This design was run with modified .lib files in place of the original ASAP7 PDK's. Gate delays, capacitances and power were changed (see the excerpt below), so these are not the results of the original ASAP7. The PDK's .lef, .gds and wire RC files are unchanged.

$ cat src/rtl/mem8x8_ctrl.sv
// Sequencing controller and two-requester arbiter for the 8x8 latch memory.
// Define MEM8X8_CTRL_PRIO_EN for fixed priority (req0 wins ties); default is round-robin.
module mem8x8_ctrl #(
    parameter int unsigned ADDR_W     = 3,
    parameter int unsigned DATA_W     = 8,
    parameter int unsigned ACCESS_CYC = 1
) (
    input  logic                   clk,
    input  logic                   rst,
    input  logic                   req0,
    input  logic                   req1,
    input  logic                   op0,
    input  logic                   op1,
    input  logic [ADDR_W-1:0]      addr0,
    input  logic [ADDR_W-1:0]      addr1,
    input  logic [DATA_W-1:0]      wdata0,
    input  logic [DATA_W-1:0]      wdata1,
    output logic                   ack0,
    output logic                   ack1,
    output logic [DATA_W-1:0]      rdata,
    output logic                   busy,
    output logic [2**ADDR_W-1:0]   mem_sel,
    output logic                   mem_op,
    output logic [DATA_W-1:0]      mem_inp,
    input  logic [DATA_W-1:0]      mem_outp
);

    localparam int unsigned DEPTH = 2**ADDR_W;
    localparam int unsigned CNT_W = (ACCESS_CYC > 1) ? $clog2(ACCESS_CYC) : 1;

    typedef enum logic [2:0] {IDLE, SETUP, ACCESS, HOLD, DONE} state_t;

    state_t            state;
    logic [CNT_W-1:0]  cnt;
    logic [ADDR_W-1:0] addr_q;
    logic              gnt;
    logic              grant1;

`ifdef MEM8X8_CTRL_PRIO_EN
    assign grant1 = req1 & ~req0;
`else
    logic last_grant;
    // On a tie, serve whichever requester was not served last.
    assign grant1 = req1 & (~req0 | ~last_grant);
`endif

    always_ff @(posedge clk or posedge rst) begin
        if (rst) begin
            state   <= IDLE;
            cnt     <= '0;
            addr_q  <= '0;
            gnt     <= 1'b0;
            ack0    <= 1'b0;
            ack1    <= 1'b0;
            rdata   <= '0;
            busy    <= 1'b0;
            mem_sel <= '0;
            mem_op  <= 1'b0;
            mem_inp <= '0;
`ifndef MEM8X8_CTRL_PRIO_EN
            last_grant <= 1'b1;
`endif
        end else begin
            ack0 <= 1'b0;
            ack1 <= 1'b0;
            case (state)
                IDLE: begin
                    if (req0 || req1) begin
                        gnt     <= grant1;
                        mem_op  <= grant1 ? op1 : op0;
                        mem_inp <= grant1 ? wdata1 : wdata0;
                        addr_q  <= grant1 ? addr1 : addr0;
                        busy    <= 1'b1;
                        state   <= SETUP;
`ifndef MEM8X8_CTRL_PRIO_EN
                        last_grant <= grant1;
`endif
                    end
                end
                SETUP: begin
                    mem_sel <= {{(DEPTH-1){1'b0}}, 1'b1} << addr_q;
                    cnt     <= '0;
                    state   <= ACCESS;
                end
                ACCESS: begin
                    if (cnt == CNT_W'(ACCESS_CYC - 1)) begin
                        mem_sel <= '0;
                        // Array output is still driven by the select on this edge.
                        if (!mem_op) begin
                            rdata <= mem_outp;
                        end
                        state <= HOLD;
                    end else begin
                        cnt <= cnt + 1'b1;
                    end
                end
                HOLD: begin
                    ack0  <= ~gnt;
                    ack1  <= gnt;
                    state <= DONE;
                end
                DONE: begin
                    busy  <= 1'b0;
                    state <= IDLE;
                end
                default: begin
                    state <= IDLE;
                end
            endcase
        end
    end

endmodule
$ cat config.mk
export PLATFORM = asap7
export DESIGN_NAME = mem8x8_ctrl
export DESIGN_NICKNAME = d
export VERILOG_FILES = /design/src/rtl/mem8x8_ctrl.sv
export SDC_FILE = /design/constraint.sdc
export NUM_CORES = 1
export LEC_CHECK = 0
export ABC_CLOCK_PERIOD_IN_PS = 540
export BUFFER_PORTS_ARGS = -buffer_cell BUFx2_ASAP7_75t_R
export CAP_MARGIN = 10
export CORE_MARGIN = 3
export CORE_UTILIZATION = 25
export CORNER = TC
export DETAILED_ROUTE_END_ITERATION = 8
export GPL_TIMING_DRIVEN = 1
export PLACE_DENSITY_LB_ADDON = 0.05
export SLEW_MARGIN = 20
export SYNTH_ARGS = -nofsm -noshare
export SYNTH_HDL_FRONTEND = slang
export SYNTH_SLANG_ARGS = --single-unit
export TC_NLDM_LIB_FILES = /design/modified/asap7sc7p5t_AO_RVT_TT_nldm_211120.lib /design/modified/asap7sc7p5t_INVBUF_RVT_TT_nldm_220122.lib /design/modified/asap7sc7p5t_OA_RVT_TT_nldm_211120.lib /design/modified/asap7sc7p5t_SIMPLE_RVT_TT_nldm_211120.lib /design/modified/asap7sc7p5t_SEQ_RVT_TT_nldm_220123.lib
$ cat constraint.sdc
# times in ps, capacitances in fF
create_clock -name clk -period 540 [get_ports clk]
set_clock_uncertainty 5 [all_clocks]
set_input_delay 27 -clock clk [delete_from_list [all_inputs] [get_ports clk]]
set_output_delay 27 -clock clk [all_outputs]
set_load 3 [all_outputs]
$ cat asap7_excerpts/config.mk
# Excerpt of asap7/config.mk
# A value set with ?= is a default, which the design's own settings replace.
export DONT_USE_CELLS          = *x1p*_ASAP7* *xp*_ASAP7*
export DONT_USE_CELLS          += SDF* ICG*
export PLACE_DENSITY ?= 0.60
export MIN_ROUTING_LAYER       ?= M2
export MIN_CLK_ROUTING_LAYER   ?= M4
export MAX_ROUTING_LAYER       ?= M7
$ cat asap7_excerpts/tech.lef
# Excerpt of asap7/lef/asap7_tech_1x_201209.lef
LAYER M1
  TYPE ROUTING ;
  DIRECTION VERTICAL ;
  PITCH 0.036 ;
  WIDTH 0.018 ;
END M1
LAYER M2
  TYPE ROUTING ;
  DIRECTION HORIZONTAL ;
  WIDTH 0.018 ;
  PITCH 0.045 0.036 ;
END M2
LAYER M3
  TYPE ROUTING ;
  DIRECTION VERTICAL ;
  PITCH 0.036 ;
  WIDTH 0.018 ;
END M3
LAYER M4
  TYPE ROUTING ;
  DIRECTION HORIZONTAL ;
  PITCH 0.048 ;
  WIDTH 0.024 ;
END M4
LAYER M5
  TYPE ROUTING ;
  DIRECTION VERTICAL ;
  PITCH 0.048 ;
  WIDTH 0.024 ;
END M5
LAYER M6
  TYPE ROUTING ;
  DIRECTION HORIZONTAL ;
  PITCH 0.064 ;
  WIDTH 0.032 ;
END M6
LAYER M7
  TYPE ROUTING ;
  DIRECTION VERTICAL ;
  PITCH 0.064 ;
  WIDTH 0.032 ;
  TYPE ROUTING ;
  DIRECTION VERTICAL ;
END M7
# Excerpt of asap7/lef/asap7sc7p5t_28_R_1x_220121a.lef
SITE asap7sc7p5t
  CLASS CORE ;
  SIZE 0.054 BY 0.270 ;
END asap7sc7p5t
$ cat asap7_excerpts/setRC.tcl
# Excerpt of asap7/setRC.tcl
# Resistance in kohm and capacitance in fF, per um of wire. Final timing uses extracted values instead.
set_layer_rc -layer M2 -resistance 4.62311E-02 -capacitance 1.84542E-01
set_layer_rc -layer M3 -resistance 3.63251E-02 -capacitance 1.53955E-01
set_layer_rc -layer M4 -resistance 2.03083E-02 -capacitance 1.89434E-01
set_layer_rc -layer M5 -resistance 1.93005E-02 -capacitance 1.71593E-01
set_layer_rc -layer M6 -resistance 1.18619E-02 -capacitance 1.76146E-01
set_layer_rc -layer M7 -resistance 1.25311E-02 -capacitance 1.47030E-01
set_wire_rc -signal -resistance 3.23151E-02 -capacitance 1.73323E-01
set_wire_rc -clock -resistance 5.13971E-02 -capacitance 1.44549E-01
$ cat asap7_excerpts/modified/cells.lib
/* Modified .lib (not the original ASAP7 values) */
/* Excerpt of the modified library that the flow read. It holds, for a selection of cell families,
   the type with the most instances after synthesis of the first run. Some cells of the worst setup
   path after layout of the first run are included. Delay tables are given for some arcs of that
   path, cut to the rows and columns near its slews and loads. Where several tables fit an arc's
   edges, the slowest sets its delay; tables that set no delay on this path are left out. The other
   tables are samples, cut to their first index points. Units and nominal conditions, the same in
   each file, are given once. Everything else is left out. */
/* /design/modified/asap7sc7p5t_AO_RVT_TT_nldm_211120.lib (modified) */
library (asap7sc7p5t_AO_RVT_TT_nldm_211120) {
  delay_model : table_lookup;
  capacitive_load_unit (1,ff);
  leakage_power_unit : "1pW";
  time_unit : "1ps";
  voltage_unit : "1V";
  nom_voltage : 0.7;
  lu_table_template (delay_template_7x7_x1) {
    variable_1 : input_net_transition;
    variable_2 : total_output_net_capacitance;
  }
  cell (AO21x1_ASAP7_75t_R) {
    area : 0.08748;
    leakage_power () {
      value : 198.986;
    }
    pin (Y) {
      direction : output;
      function : "(A1 * A2) + (B)";
      max_capacitance : 46.08;
      timing () {
        related_pin : "A1";
        timing_sense : positive_unate;
        timing_type : combinational;
        cell_rise (delay_template_7x7_x1) {
          index_1 ("5, 10");
          index_2 ("0.72, 1.44");
          values ( \
            "11.9482, 14.2934", \
            "12.7422, 15.0862" \
          );
        }
      }
    }
    pin (A1) {
      direction : input;
      capacitance : 0.522663;
    }
    pin (A2) {
      direction : input;
      capacitance : 0.535819;
    }
    pin (B) {
      direction : input;
      capacitance : 0.536493;
    }
  }
}
/* /design/modified/asap7sc7p5t_INVBUF_RVT_TT_nldm_220122.lib (modified) */
library (asap7sc7p5t_INVBUF_RVT_TT_nldm_211120) {
  lu_table_template (delay_template_7x7_x1) {
    variable_1 : input_net_transition;
    variable_2 : total_output_net_capacitance;
  }
  cell (BUFx2_ASAP7_75t_R) {
    area : 0.0729;
    leakage_power () {
      value : 196.453;
    }
    pin (Y) {
      direction : output;
      function : "A";
      max_capacitance : 92.16;
      timing () {
        related_pin : "A";
        timing_sense : positive_unate;
        timing_type : combinational;
        cell_rise (delay_template_7x7_x1) {
          index_1 ("5, 10");
          index_2 ("1.44, 2.88");
          values ( \
            "17.1391, 20.4947", \
            "18.9382, 22.2233" \
          );
        }
      }
    }
    pin (A) {
      direction : input;
      capacitance : 0.454137;
    }
  }
  cell (INVx1_ASAP7_75t_R) {
    area : 0.04374;
    leakage_power () {
      value : 53.2052;
    }
    pin (Y) {
      direction : output;
      function : "!A";
      max_capacitance : 46.08;
      timing () {
        related_pin : "A";
        timing_sense : negative_unate;
        timing_type : combinational;
        cell_rise (delay_template_7x7_x1) {
          index_1 ("5, 10");
          index_2 ("0.72, 1.44");
          values ( \
            "7.87415, 11.219", \
            "9.91727, 13.2421" \
          );
        }
      }
    }
    pin (A) {
      direction : input;
      capacitance : 0.650924;
    }
  }
}
/* /design/modified/asap7sc7p5t_OA_RVT_TT_nldm_211120.lib (modified) */
library (asap7sc7p5t_OA_RVT_TT_nldm_211120) {
  lu_table_template (delay_template_7x7_x1) {
    variable_1 : input_net_transition;
    variable_2 : total_output_net_capacitance;
  }
  power_lut_template (power_template_7x7_x1) {
    variable_1 : input_transition_time;
    variable_2 : total_output_net_capacitance;
  }
  cell (OA21x2_ASAP7_75t_R) {
    area : 0.10206;
    leakage_power () {
      value : 307.632;
    }
    pin (Y) {
      direction : output;
      function : "(A1 * B) + (A2 * B)";
      max_capacitance : 92.16;
      timing () {
        related_pin : "B";
        timing_sense : positive_unate;
        timing_type : combinational;
        when : "(A1 * !A2)";
        cell_rise (delay_template_7x7_x1) {
          index_1 ("10, 20");
          index_2 ("1.44, 2.88, 5.76");
          values ( \
            "14.9133, 17.3027, 21.4582", \
            "16.4011, 18.7866, 22.9345" \
          );
        }
      }
      internal_power () {
        related_pin : "B";
        when : "(!A1 * A2)";
        rise_power (power_template_7x7_x1) {
          index_1 ("5, 10");
          index_2 ("1.44, 2.88, 5.76");
          values ( \
            "0.176781, 0.185324, 0.193991", \
            "0.173012, 0.181298, 0.190186" \
          );
        }
      }
    }
    pin (A1) {
      direction : input;
      capacitance : 0.488122;
    }
    pin (A2) {
      direction : input;
      capacitance : 0.514704;
    }
    pin (B) {
      direction : input;
      capacitance : 0.503936;
    }
  }
  cell (OAI21x1_ASAP7_75t_R) {
    area : 0.11664;
    pin (Y) {
      direction : output;
      function : "(!A1 * !A2) + (!B)";
      max_capacitance : 46.08;
      timing () {
        related_pin : "B";
        timing_sense : negative_unate;
        timing_type : combinational;
        when : "(!A1 * A2)";
        cell_fall (delay_template_7x7_x1) {
          index_1 ("5, 10, 20");
          index_2 ("23.04, 46.08");
          values ( \
            "46.7131, 89.1735", \
            "47.7541, 90.1765", \
            "49.7674, 92.3124" \
          );
        }
      }
    }
    pin (A1) {
      direction : input;
      capacitance : 0.978912;
    }
    pin (A2) {
      direction : input;
      capacitance : 0.838197;
    }
    pin (B) {
      direction : input;
      capacitance : 1.10061;
    }
  }
}
/* /design/modified/asap7sc7p5t_SIMPLE_RVT_TT_nldm_211120.lib (modified) */
library (asap7sc7p5t_SIMPLE_RVT_TT_nldm_211120) {
  lu_table_template (delay_template_7x7_x1) {
    variable_1 : input_net_transition;
    variable_2 : total_output_net_capacitance;
  }
  power_lut_template (power_template_7x7_x1) {
    variable_1 : input_transition_time;
    variable_2 : total_output_net_capacitance;
  }
  cell (AND3x2_ASAP7_75t_R) {
    area : 0.10206;
    pin (Y) {
      direction : output;
      function : "(A * B * C)";
      max_capacitance : 92.16;
      timing () {
        related_pin : "B";
        timing_sense : positive_unate;
        timing_type : combinational;
        cell_rise (delay_template_7x7_x1) {
          index_1 ("40, 80");
          index_2 ("2.88, 5.76");
          values ( \
            "29.6129, 34.8068", \
            "34.8766, 40.1898" \
          );
        }
      }
    }
    pin (A) {
      direction : input;
      capacitance : 0.519603;
    }
    pin (B) {
      direction : input;
      capacitance : 0.484708;
    }
    pin (C) {
      direction : input;
      capacitance : 0.51402;
    }
  }
  cell (AND4x2_ASAP7_75t_R) {
    area : 0.11664;
    leakage_power () {
      value : 210.673;
    }
    pin (Y) {
      direction : output;
      function : "(A * B * C * D)";
      max_capacitance : 92.16;
    }
    pin (A) {
      direction : input;
      capacitance : 0.52281;
    }
    pin (B) {
      direction : input;
      capacitance : 0.485016;
    }
    pin (C) {
      direction : input;
      capacitance : 0.482841;
    }
    pin (D) {
      direction : input;
      capacitance : 0.497918;
    }
  }
  cell (NAND2x1_ASAP7_75t_R) {
    area : 0.08748;
    leakage_power () {
      value : 85.7614;
    }
    pin (Y) {
      direction : output;
      function : "(!A) + (!B)";
      max_capacitance : 46.08;
      timing () {
        related_pin : "B";
        timing_sense : negative_unate;
        timing_type : combinational;
        cell_rise (delay_template_7x7_x1) {
          index_1 ("40, 80, 160");
          index_2 ("0.72, 1.44, 2.88");
          values ( \
            "12.0876, 15.3084, 20.3226", \
            "16.4238, 20.8736, 27.6665", \
            "22.7774, 28.7582, 38.0952" \
          );
        }
      }
      internal_power () {
        related_pin : "B";
        rise_power (power_template_7x7_x1) {
          index_1 ("5, 10, 20");
          index_2 ("0.72, 1.44, 2.88");
          values ( \
            "0.319927, 0.332653, 0.342961", \
            "0.307341, 0.317312, 0.328845", \
            "0.29489, 0.302476, 0.313969" \
          );
        }
      }
    }
    pin (A) {
      direction : input;
      capacitance : 1.24763;
    }
    pin (B) {
      direction : input;
      capacitance : 1.24782;
    }
  }
  cell (NOR2x1_ASAP7_75t_R) {
    area : 0.08748;
    leakage_power () {
      value : 85.3453;
    }
    pin (Y) {
      direction : output;
      function : "(!A * !B)";
      max_capacitance : 46.08;
      timing () {
        related_pin : "A";
        timing_sense : negative_unate;
        timing_type : combinational;
        cell_rise (delay_template_7x7_x1) {
          index_1 ("5, 10, 20");
          index_2 ("0.72, 1.44, 2.88");
          values ( \
            "7.12204, 9.27502, 13.5164", \
            "8.27587, 10.4459, 14.7093", \
            "10.1078, 12.5224, 16.8088" \
          );
        }
      }
    }
    pin (A) {
      direction : input;
      capacitance : 1.23167;
    }
    pin (B) {
      direction : input;
      capacitance : 1.25113;
    }
  }
  cell (OR2x2_ASAP7_75t_R) {
    area : 0.08748;
    leakage_power () {
      value : 187.733;
    }
    pin (Y) {
      direction : output;
      function : "(A) + (B)";
      max_capacitance : 92.16;
      timing () {
        related_pin : "A";
        timing_sense : positive_unate;
        timing_type : combinational;
        cell_rise (delay_template_7x7_x1) {
          index_1 ("5, 10");
          index_2 ("1.44, 2.88");
          values ( \
            "16.8211, 19.8883", \
            "18.425, 21.5067" \
          );
        }
      }
    }
    pin (A) {
      direction : input;
      capacitance : 0.653665;
    }
    pin (B) {
      direction : input;
      capacitance : 0.671786;
    }
  }
  cell (TIEHIx1_ASAP7_75t_R) {
    area : 0.04374;
    leakage_power () {
      value : 1.51692;
    }
    pin (H) {
      direction : output;
      function : "1";
    }
  }
  cell (XOR2x2_ASAP7_75t_R) {
    area : 0.16038;
    leakage_power () {
      value : 234.509;
    }
    pin (Y) {
      direction : output;
      function : "(A * !B) + (!A * B)";
      max_capacitance : 92.16;
      timing () {
        related_pin : "A";
        timing_sense : positive_unate;
        timing_type : combinational;
        when : "!B";
        cell_rise (delay_template_7x7_x1) {
          index_1 ("5, 10, 20");
          index_2 ("1.44, 2.88");
          values ( \
            "19.9337, 23.3144", \
            "20.9776, 24.3559", \
            "22.9131, 26.2757" \
          );
        }
      }
    }
    pin (A) {
      direction : input;
      capacitance : 0.837962;
    }
    pin (B) {
      direction : input;
      capacitance : 0.884548;
    }
  }
}
/* /design/modified/asap7sc7p5t_SEQ_RVT_TT_nldm_220123.lib (modified) */
library (asap7sc7p5t_SEQ_RVT_TT_nldm_220123) {
  lu_table_template (delay_template_7x7) {
    variable_1 : input_net_transition;
    variable_2 : total_output_net_capacitance;
  }
  power_lut_template (passive_power_template_7x1) {
    variable_1 : input_transition_time;
  }
  cell (DFFASRHQNx1_ASAP7_75t_R) {
    area : 0.37908;
    leakage_power () {
      value : 479.001;
    }
    pin (QN) {
      direction : output;
      function : "IQN";
      max_capacitance : 46.08;
      timing () {
        related_pin : "CLK";
        timing_sense : non_unate;
        timing_type : rising_edge;
        cell_rise (delay_template_7x7) {
          index_1 ("20, 40");
          index_2 ("5.76, 11.52, 23.04");
          values ( \
            "90.9328, 117.176, 166.69", \
            "96.9571, 123.174, 172.858" \
          );
        }
      }
    }
    pin (CLK) {
      direction : input;
      capacitance : 0.407351;
      internal_power () {
        when : "(!D * !RESETN * !SETN * !QN)";
        rise_power (passive_power_template_7x1) {
          index_1 ("5, 10, 20");
          values ( \
            "0.392511, 0.388239, 0.381065" \
          );
        }
      }
    }
    pin (D) {
      direction : input;
      capacitance : 0.494278;
    }
    pin (RESETN) {
      direction : input;
      capacitance : 0.651015;
    }
    pin (SETN) {
      direction : input;
      capacitance : 0.949916;
    }
    ff (IQN,IQNN) {
      clear : "!SETN";
      clocked_on : "CLK";
      next_state : "!D";
      preset : "!RESETN";
    }
  }
}
The following results are with the modified .lib, not the original.
# --- Use of the excerpt's cells after synthesis of the first run ---
synth_cells_by_type:
  columns: ["lib_cell", "n", "area_um2"]
  rows:
  - ["INVx1", 38, 1.662]
  - ["DFFASRHQNx1", 36, 13.647]
  - ["NAND2x1", 23, 2.012]
  - ["OA21x2", 21, 2.143]
  - ["BUFx2", 13, 0.948]
  - ["AO21x1", 12, 1.050]
  - ["OAI21x1", 3, 0.350]
  - ["AND4x2", 2, 0.233]
  - ["XOR2x2", 1, 0.160]
  - ["AND3x2", 1, 0.102]
  - ["NOR2x1", 1, 0.087]
  - ["OR2x2", 1, 0.087]
  - ["TIEHIx1", 1, 0.044]
  - ["types not in the excerpt (12)", 37, 4.768]
  - ["all cells", 190, 27.294]

# --- Slew, load and delay along the final worst setup path of the first run ---
# Extracted parasitics: loads include the wires, and delays are computed at the effective capacitance, not at the whole load.
layout_path_start:
  kind: "reg2reg"
  launch_clock_arrival_ps: 49.0
layout_path_arcs:
  columns: ["lib_cell", "pins", "edge_in_out", "input_wire_delay_ps", "in_slew_ps", "load_fF", "cell_delay_ps"]
  rows:
  - ["DFFASRHQNx1", "CLK -> QN", "rise -> rise", 0.0, 30.8, 6.58, 97.6]
  - ["AND3x2", "B -> Y", "rise -> rise", 0.6, 77.8, 3.58, 35.7]
  - ["OAI21x1", "B -> Y", "rise -> fall", 0.4, 18.9, 24.47, 50.2]
  - ["NAND2x1", "B -> Y", "fall -> rise", 5.0, 108.8, 0.64, 18.1]
  - ["OA21x2", "B -> Y", "rise -> rise", 0.1, 19.3, 0.55, 14.8]
layout_capture:
  arrival_ps: 271.6
  t_required_ps: 568.2
  slack_ps: 296.6

The following results are with the modified .lib, not the original.
==> impl_metrics.csv, run 1 <==
group,metric,value,unit
pwr,power_density,13380,nW/um^2
critical_path,worstSetupStartpoint,"state[1]",
detailed_routing,viasPerCell,5.319,
yosys,syn_area_per_cell,0.1437,sq um
timing,finalSetupViolations,0,
placed_design,dpl.hpwl,534.9,um
critical_path,ff2ff_setup_slack,297,ps
pwr,swShare,33.83,%
timing,finalCritPeriodShare,45.07,%
critical_path,crit_path_start_kind,"flip-flop",
critical_path,cp.required,568,ps
global_routing,grt_pass1_wl,1.056,mm
global_routing,gr-total-overflow,0,
critical_path,r2r_end,"mem_inp[6]",
yosys,syn-cell-area,27.29,sq um
detailed_routing,wl_per_cell,1.807,um
cts,clock-sinks,36,
placed_design,place_congestion,0.4939,
run,maxCapViolations,0,
detailed_routing,postRouteAntennaNets,0,
global_routing,grt_usage,3.132,%
yosys,yosysSeqAreaShare,50.00,%
pwr,net-switching-power,0.0001648,W
yosys,ys_ff_latch,36,
critical_path,reg2reg_depth,4,
finish,num-fill-cells,559,
pwr,clock_power_share,7.8,%
cts,cts_buffers,5,
yosys,syn_inst,190,
pwr,p_int,0.0003224,W
die,pin_count,64,
timing,setup_tns,0,ps
pwr,p_total,0.0004873,W
timing,clock.fmax,4109,MHz
critical_path,reg2reg_from,"state[1]",
critical_path,crit_type,"reg2reg",
pwr,p_leak,35.15,nW
pwr,p_comb_share,45.0,%
finish,fin_nets,344,
detailed_routing,dr.first_iter.drc_count,39,
detailed_routing,first_pass_iters,3,
timing,period_needed,243.4,ps
global_routing,grt_start_max_net_pins,26,
yosys,synth_cell_types,25,
finish,multiInputGateArea,9.433,sq um
finish,antenna_cells,0,
cts,cts_tree,"done",
critical_path,cp-endpoint,"mem_inp[6]",
cts,cts-htree-levels,2,
critical_path,worst_setup_path_end_kind,"flip-flop",
global_routing,grt_pass1_vias,1896,
placed_design,io_buffer_count,63,
die,dieArea,270.5,sq um
timing,hold_viol,0,
critical_path,arrival,272,ps
timing,maxSlewViolCount,0,
die,start_util,26.21,%
cts,cts_buffer_depth,2,
timing,relSlewSlack,53.71,%
timing,rsz0062_at_grt,"no",
cts,cts_root_buf,"BUFx2",
hold_path,hold_class,"in2async",
critical_path,path_max_fanout,25,
die,die_height,16.45,um
run_status,status,"finished clean",
cts,postCtsSetupRepairBufs,0,
yosys,yosys_warnings,1,
die,core-area,104.1,sq um
detailed_routing,routed_wl,692,um
pwr,seq_power_share,47.2,%
pwr,ir_worst_vdd,0.003370,V
finish,regArea,13.65,sq um
finish,drive_gt1_share,47.57,%
cts,clkSlewWorstSetupHoldPaths,31,ps
die,die_w,16.45,um
timing,worstMarginPinSlew,148.1,ps
cts,clk_latency,49,ps
detailed_routing,vias,2037,
finish,syn_to_final_growth,33.39,%
detailed_routing,drc,0,
die,rows,37,
==> synthesized netlist by cell type (all sizes together) <==
cell type	number	area, sq um
AND2	1	0.08748
AND3	3	0.2770
AND4	2	0.2333
AO21	12	1.050
AO22	1	0.1458
AO32	8	0.9331
AOI21	2	0.2333
BUF	21	2.435
DFFASRHQN	36	13.65
INV	39	1.735
NAND2	24	2.158
NOR2	1	0.08748
OA21	21	2.143
OA211	12	1.400
OAI21	3	0.3499
OR2	1	0.08748
OR3	1	0.08748
TIEHI	1	0.04374
XOR2	1	0.1604
==> stage by stage <==
step	hold slack (ps)	instances	utilization (%)	area, sq um	setup WS [ps]
floorplan	24.41	225	-	28.82	333.9
global placement	40.67	342	31.91	33.23	302.5
detailed placement	40.57	342	31.91	33.23	303.2
CTS	2.786	379	34.55	35.97	296.3
global route	0.5481	383	34.97	36.41	285.4
finish	1.946	383	34.97	36.41	296.6
==> layout make-up <==
type	count	area share, %
sequential	36	37.48
multi-input combinational	93	25.91
timing repair buffer	97	19.86
tap	74	5.927
inverter	39	4.766
tie	36	4.325
clock buffer	8	1.722
==> worst max-delay path: stages, from the launching register on <==
cell,delay (ps)
DFFASRHQNx1,98
AND3x2,36
OAI21x1,50
NAND2x1,18
OA21x2,15
==> worst min-delay path by stage <==
stage / startpoint / endpoint / slack (ps) / depth (start not counted)
5_1_grt: rst / mem_sel[1] / 0.5 / 4
6_report: rst / mem_sel[7] / 2 / 4
4_1_cts: req1 / state[0] / 3 / 3
3_5_place_dp: mem_outp[5] / rdata[5] / 41 / 2
3_3_place_gp: mem_outp[5] / rdata[5] / 41 / 2
2_1_floorplan: mem_outp[0] / rdata[0] / 24 / 1
==> power groups by stage <==
stage / logic, W / registers, W / clock network (W)
CTS: 0.000224 / 0.000230 / 0.0000401
finish: 0.000219 / 0.000230 / 0.0000381
floorplan: 0.000213 / 0.000221 / 0
global route: 0.000234 / 0.000233 / 0.0000419
detailed placement: 0.000220 / 0.000234 / 0
global placement: 0.000220 / 0.000235 / 0
==> per-layer routing <==
| metal | track usage (%) | vias to the layer above | part of all wire, % | wire, um |
|---|---|---|---|---|
| M1 | - | 804 | - | - |
| M2 | 6.095 | 1106 | 37 | 253 |
| M3 | 5.042 | 99 | 39 | 271 |
| M4 | 3.473 | 28 | 19 | 132 |
| M5 | 1.067 | 0 | 4.9 | 34 |
| M6 | 0 | 0 | 0 | 0 |
| M7 | 0 | - | 0 | 0 |
==> registers in the layout, indices dropped and copies added, names as in the netlist <==
name        flops
ack1            1
rdata           8
mem_inp         8
mem_sel         8
busy            1
last_grant      1
addr_q          3
ack0            1
state           3
mem_op          1
gnt             1
==> cell usage in the layout (no fill, tap or decap), types with 2 or more instances in the layout <==
cell type    synthesis  routed
AND4x2               2       2
NAND2x1             23      23
BUFx2               13     101
DFFASRHQNx1         36      36
AO32x1               8       8
OA211x2             12      12
OAI21x1              3       3
AND3x1               2       2
AO21x1              12      12
BUFx6f               4       2
OA21x2              21      21
TIEHIx1              1      36
INVx1               38      38
AOI21x1              2       2
==> what timing repair did <==
action,CTS,global route
hold endpoints to repair,23,13
hold buffers,29,2
gates resized for setup,0,0
==> kinds of logic after synthesis <==
| kind of cell | synth area share, % |
|---|---|
| compound gates | 22.92 |
| xor+xnor | 0.5876 |
| buf+inv | 15.28 |
| flops | 50.00 |
| other cells | 0.1603 |
| simple gates | 11.06 |
Note: power is estimated with default switching activity, not from simulation.
==> inputs of run 2 (changes only) <==
ABC_CLOCK_PERIOD_IN_PS = 208   (was 540)
clock period = 208 ps   (was 540 ps; I/O delays follow)
The following results are with the modified .lib, not the original.
==> impl_metrics.csv, run 2 (synthesis gave the netlist of run 1 again) <==
group,metric,value,unit
pwr,p_leak,42.14,nW
critical_path,cp_cell_sequence,"AND3x2 -> OAI21x1 -> BUFx6f -> NAND2x1 -> OA21x2",
cts,clk_latency,50,ps
critical_path,arrival,233,ps
die,dieArea,270.5,sq um
finish,multiInputGateArea,9.492,sq um
pwr,ir_worst_vdd,0.008505,V
cts,cts_tree,"done",
timing,relSlewSlack,62.59,%
finish,largestRegisters,"mem_inp x8, mem_sel x8, rdata x8",
run_status,status,"finished clean",
timing,postLayoutSetupSlackWorst,2.216,ps
global_routing,grt_pass1_vias,2136,
placed_design,dpl.hpwl,565.8,um
placed_design,pre_cts_slack,1.449,ps
timing,period_needed,205.8,ps
cts,cts_buffer_depth,2,
detailed_routing,dr.first_iter.drc_count,31,
critical_path,crit_path_start_kind,"flip-flop",
detailed_routing,drc,0,
finish,fin_nets,395,
pwr,p_total,0.001349,W
timing,hold_viol,0,
global_routing,grt_start_max_net_pins,17,
timing,clock.fmax,4859,MHz
global_routing,grt_usage,3.265,%
timing,maxSlewViolCount,0,
detailed_routing,wl_per_cell,1.661,um
finish,drive_gt1_share,55.56,%
finish,regArea,13.65,sq um
finish,syn_to_final_growth,48.61,%
critical_path,cpPeakStageDelay,86,ps
global_routing,grt_pass1_wl,1.114,mm
pwr,power_density,33260,nW/um^2
cts,cts_buffers,5,
run,maxCapViolations,0,
critical_path,cp.required,236,ps
timing,worstMarginPinSlew,119.7,ps
finish,stdcell_count,434,
detailed_routing,vias,2235,
critical_path,crit_type,"reg2reg",
cts,clock-sinks,36,
placed_design,placed_cell_area,34.66,sq um
cts,clkSlewWorstSetupHoldPaths,32,ps
critical_path,crit_family,"flip-flops",
placed_design,place_congestion,0.5019,
die,die_height,16.45,um
timing,rsz0062_at_grt,"yes",
placed_design,io_buffer_count,63,
die,start_util,26.21,%
timing,setup_tns,0,ps
cts,cts_root_buf,"BUFx2",
detailed_routing,postRouteAntennaNets,0,
critical_path,crit_buf_inv,1,
timing,finalCritPeriodShare,98.93,%
die,rows,37,
die,pin_count,64,
finish,final_common_cell,"BUFx2",
finish,num-fill-cells,570,
detailed_routing,viasPerCell,5.150,
detailed_routing,first_pass_iters,3,
placed_design,dp_cells,355,
finish,antenna_cells,0,
critical_path,worst_setup_path_end_kind,"flip-flop",
die,die_w,16.45,um
critical_path,slowest_stage,"DFFASRHQNx1",
hold_path,hold_class,"in2async",
finish,fin_area,40.56,sq um
global_routing,gr-total-overflow,0,
critical_path,path_max_fanout,16,
die,core-area,104.1,sq um
timing,finalSetupViolations,0,
detailed_routing,routed_wl,721,um
cts,cts-htree-levels,2,
finish,final_cell_mix,"135 x BUFx2, 37 x INVx1, 36 x DFFASRHQNx1, 36 x TIEHIx1, 22 x NAND2x1",
[run 2: changes by cell type in the layout (fill, tap and decap cells not counted)]
| cell | change |
|---|---|
| BUFx2 | +34 |
| BUFx3 | +12 |
| BUFx6f | +3 |
| INVx1 | -1 |
| INVx2 | +3 |
| NAND2x1 | -1 |
| NAND2x2 | +1 |
[run 2: layer usage]
metal / wire, um / GRT usage [%] / vias to the layer above / share of wire, %
M7: 0 / 0 / - / 0
M6: 0 / 0 / 0 / 0
M5: 35 / 1.126 / 0 / 4.9
M4: 135 / 3.590 / 28 / 19
M3: 294 / 5.496 / 94 / 41
M2: 255 / 6.091 / 1207 / 35
M1: - / - / 906 / -
[run 2: worst register-to-register path: cells and delay by family, from the launching register on]
kind / cells / stage delay, ps
flops: 1 / 86
simple gates: 2 / 47
buf+inv: 1 / 26
compound gates: 2 / 25
[run 2: cell type report]
type,count,area share (%)
flip-flops and latches,36,33.64
repair buffers,148,27.97
multi-input cells,93,23.40
well taps,74,5.320
inverters,39,4.313
tie cells,36,3.882
clock buffers,6,1.186
clock inverters,2,0.2876
[run 2: path summary, 6_finish.rpt]
path,end,slack (ps),startpoint,cells after the start
setup / recovery,mem_inp[6],2,state[0],5
hold / removal,mem_sel[3],9,rst,4
setup reg to reg,mem_inp[6],2,state[0],5
hold reg to reg,ack0,53,gnt,1
max in group asynchronous,addr_q[1],114,rst,5
min in group clk,mem_op,11,op1,5
[run 2: through the flow]
stage | utilization, % | hold WS (ps)
global placement | 33.29 | 23.85
finish | 38.96 | 8.979
CTS | 38.78 | 7.529
global route | 38.96 | 4.065
detailed placement | 33.29 | 23.93
floorplan | - | 7.807
[run 2: timing repair]
item | in CTS | in global routing
setup endpoints to repair | 15 | 21
hold buffers | 67 | 0
setup buffers | 2 | 2
gates resized for setup | 1 | 1
endpoints found under the hold margin | 33 | 0
pin swaps | 0 | 1
[run 2: report_power, final]
part           internal [W]   total, W  leakage [nW]  switching, W
Clock             0.0000328  0.0000955         0.794     0.0000627
Combinational      0.000365   0.000682          31.0      0.000317
Sequential         0.000499   0.000572          10.4     0.0000727
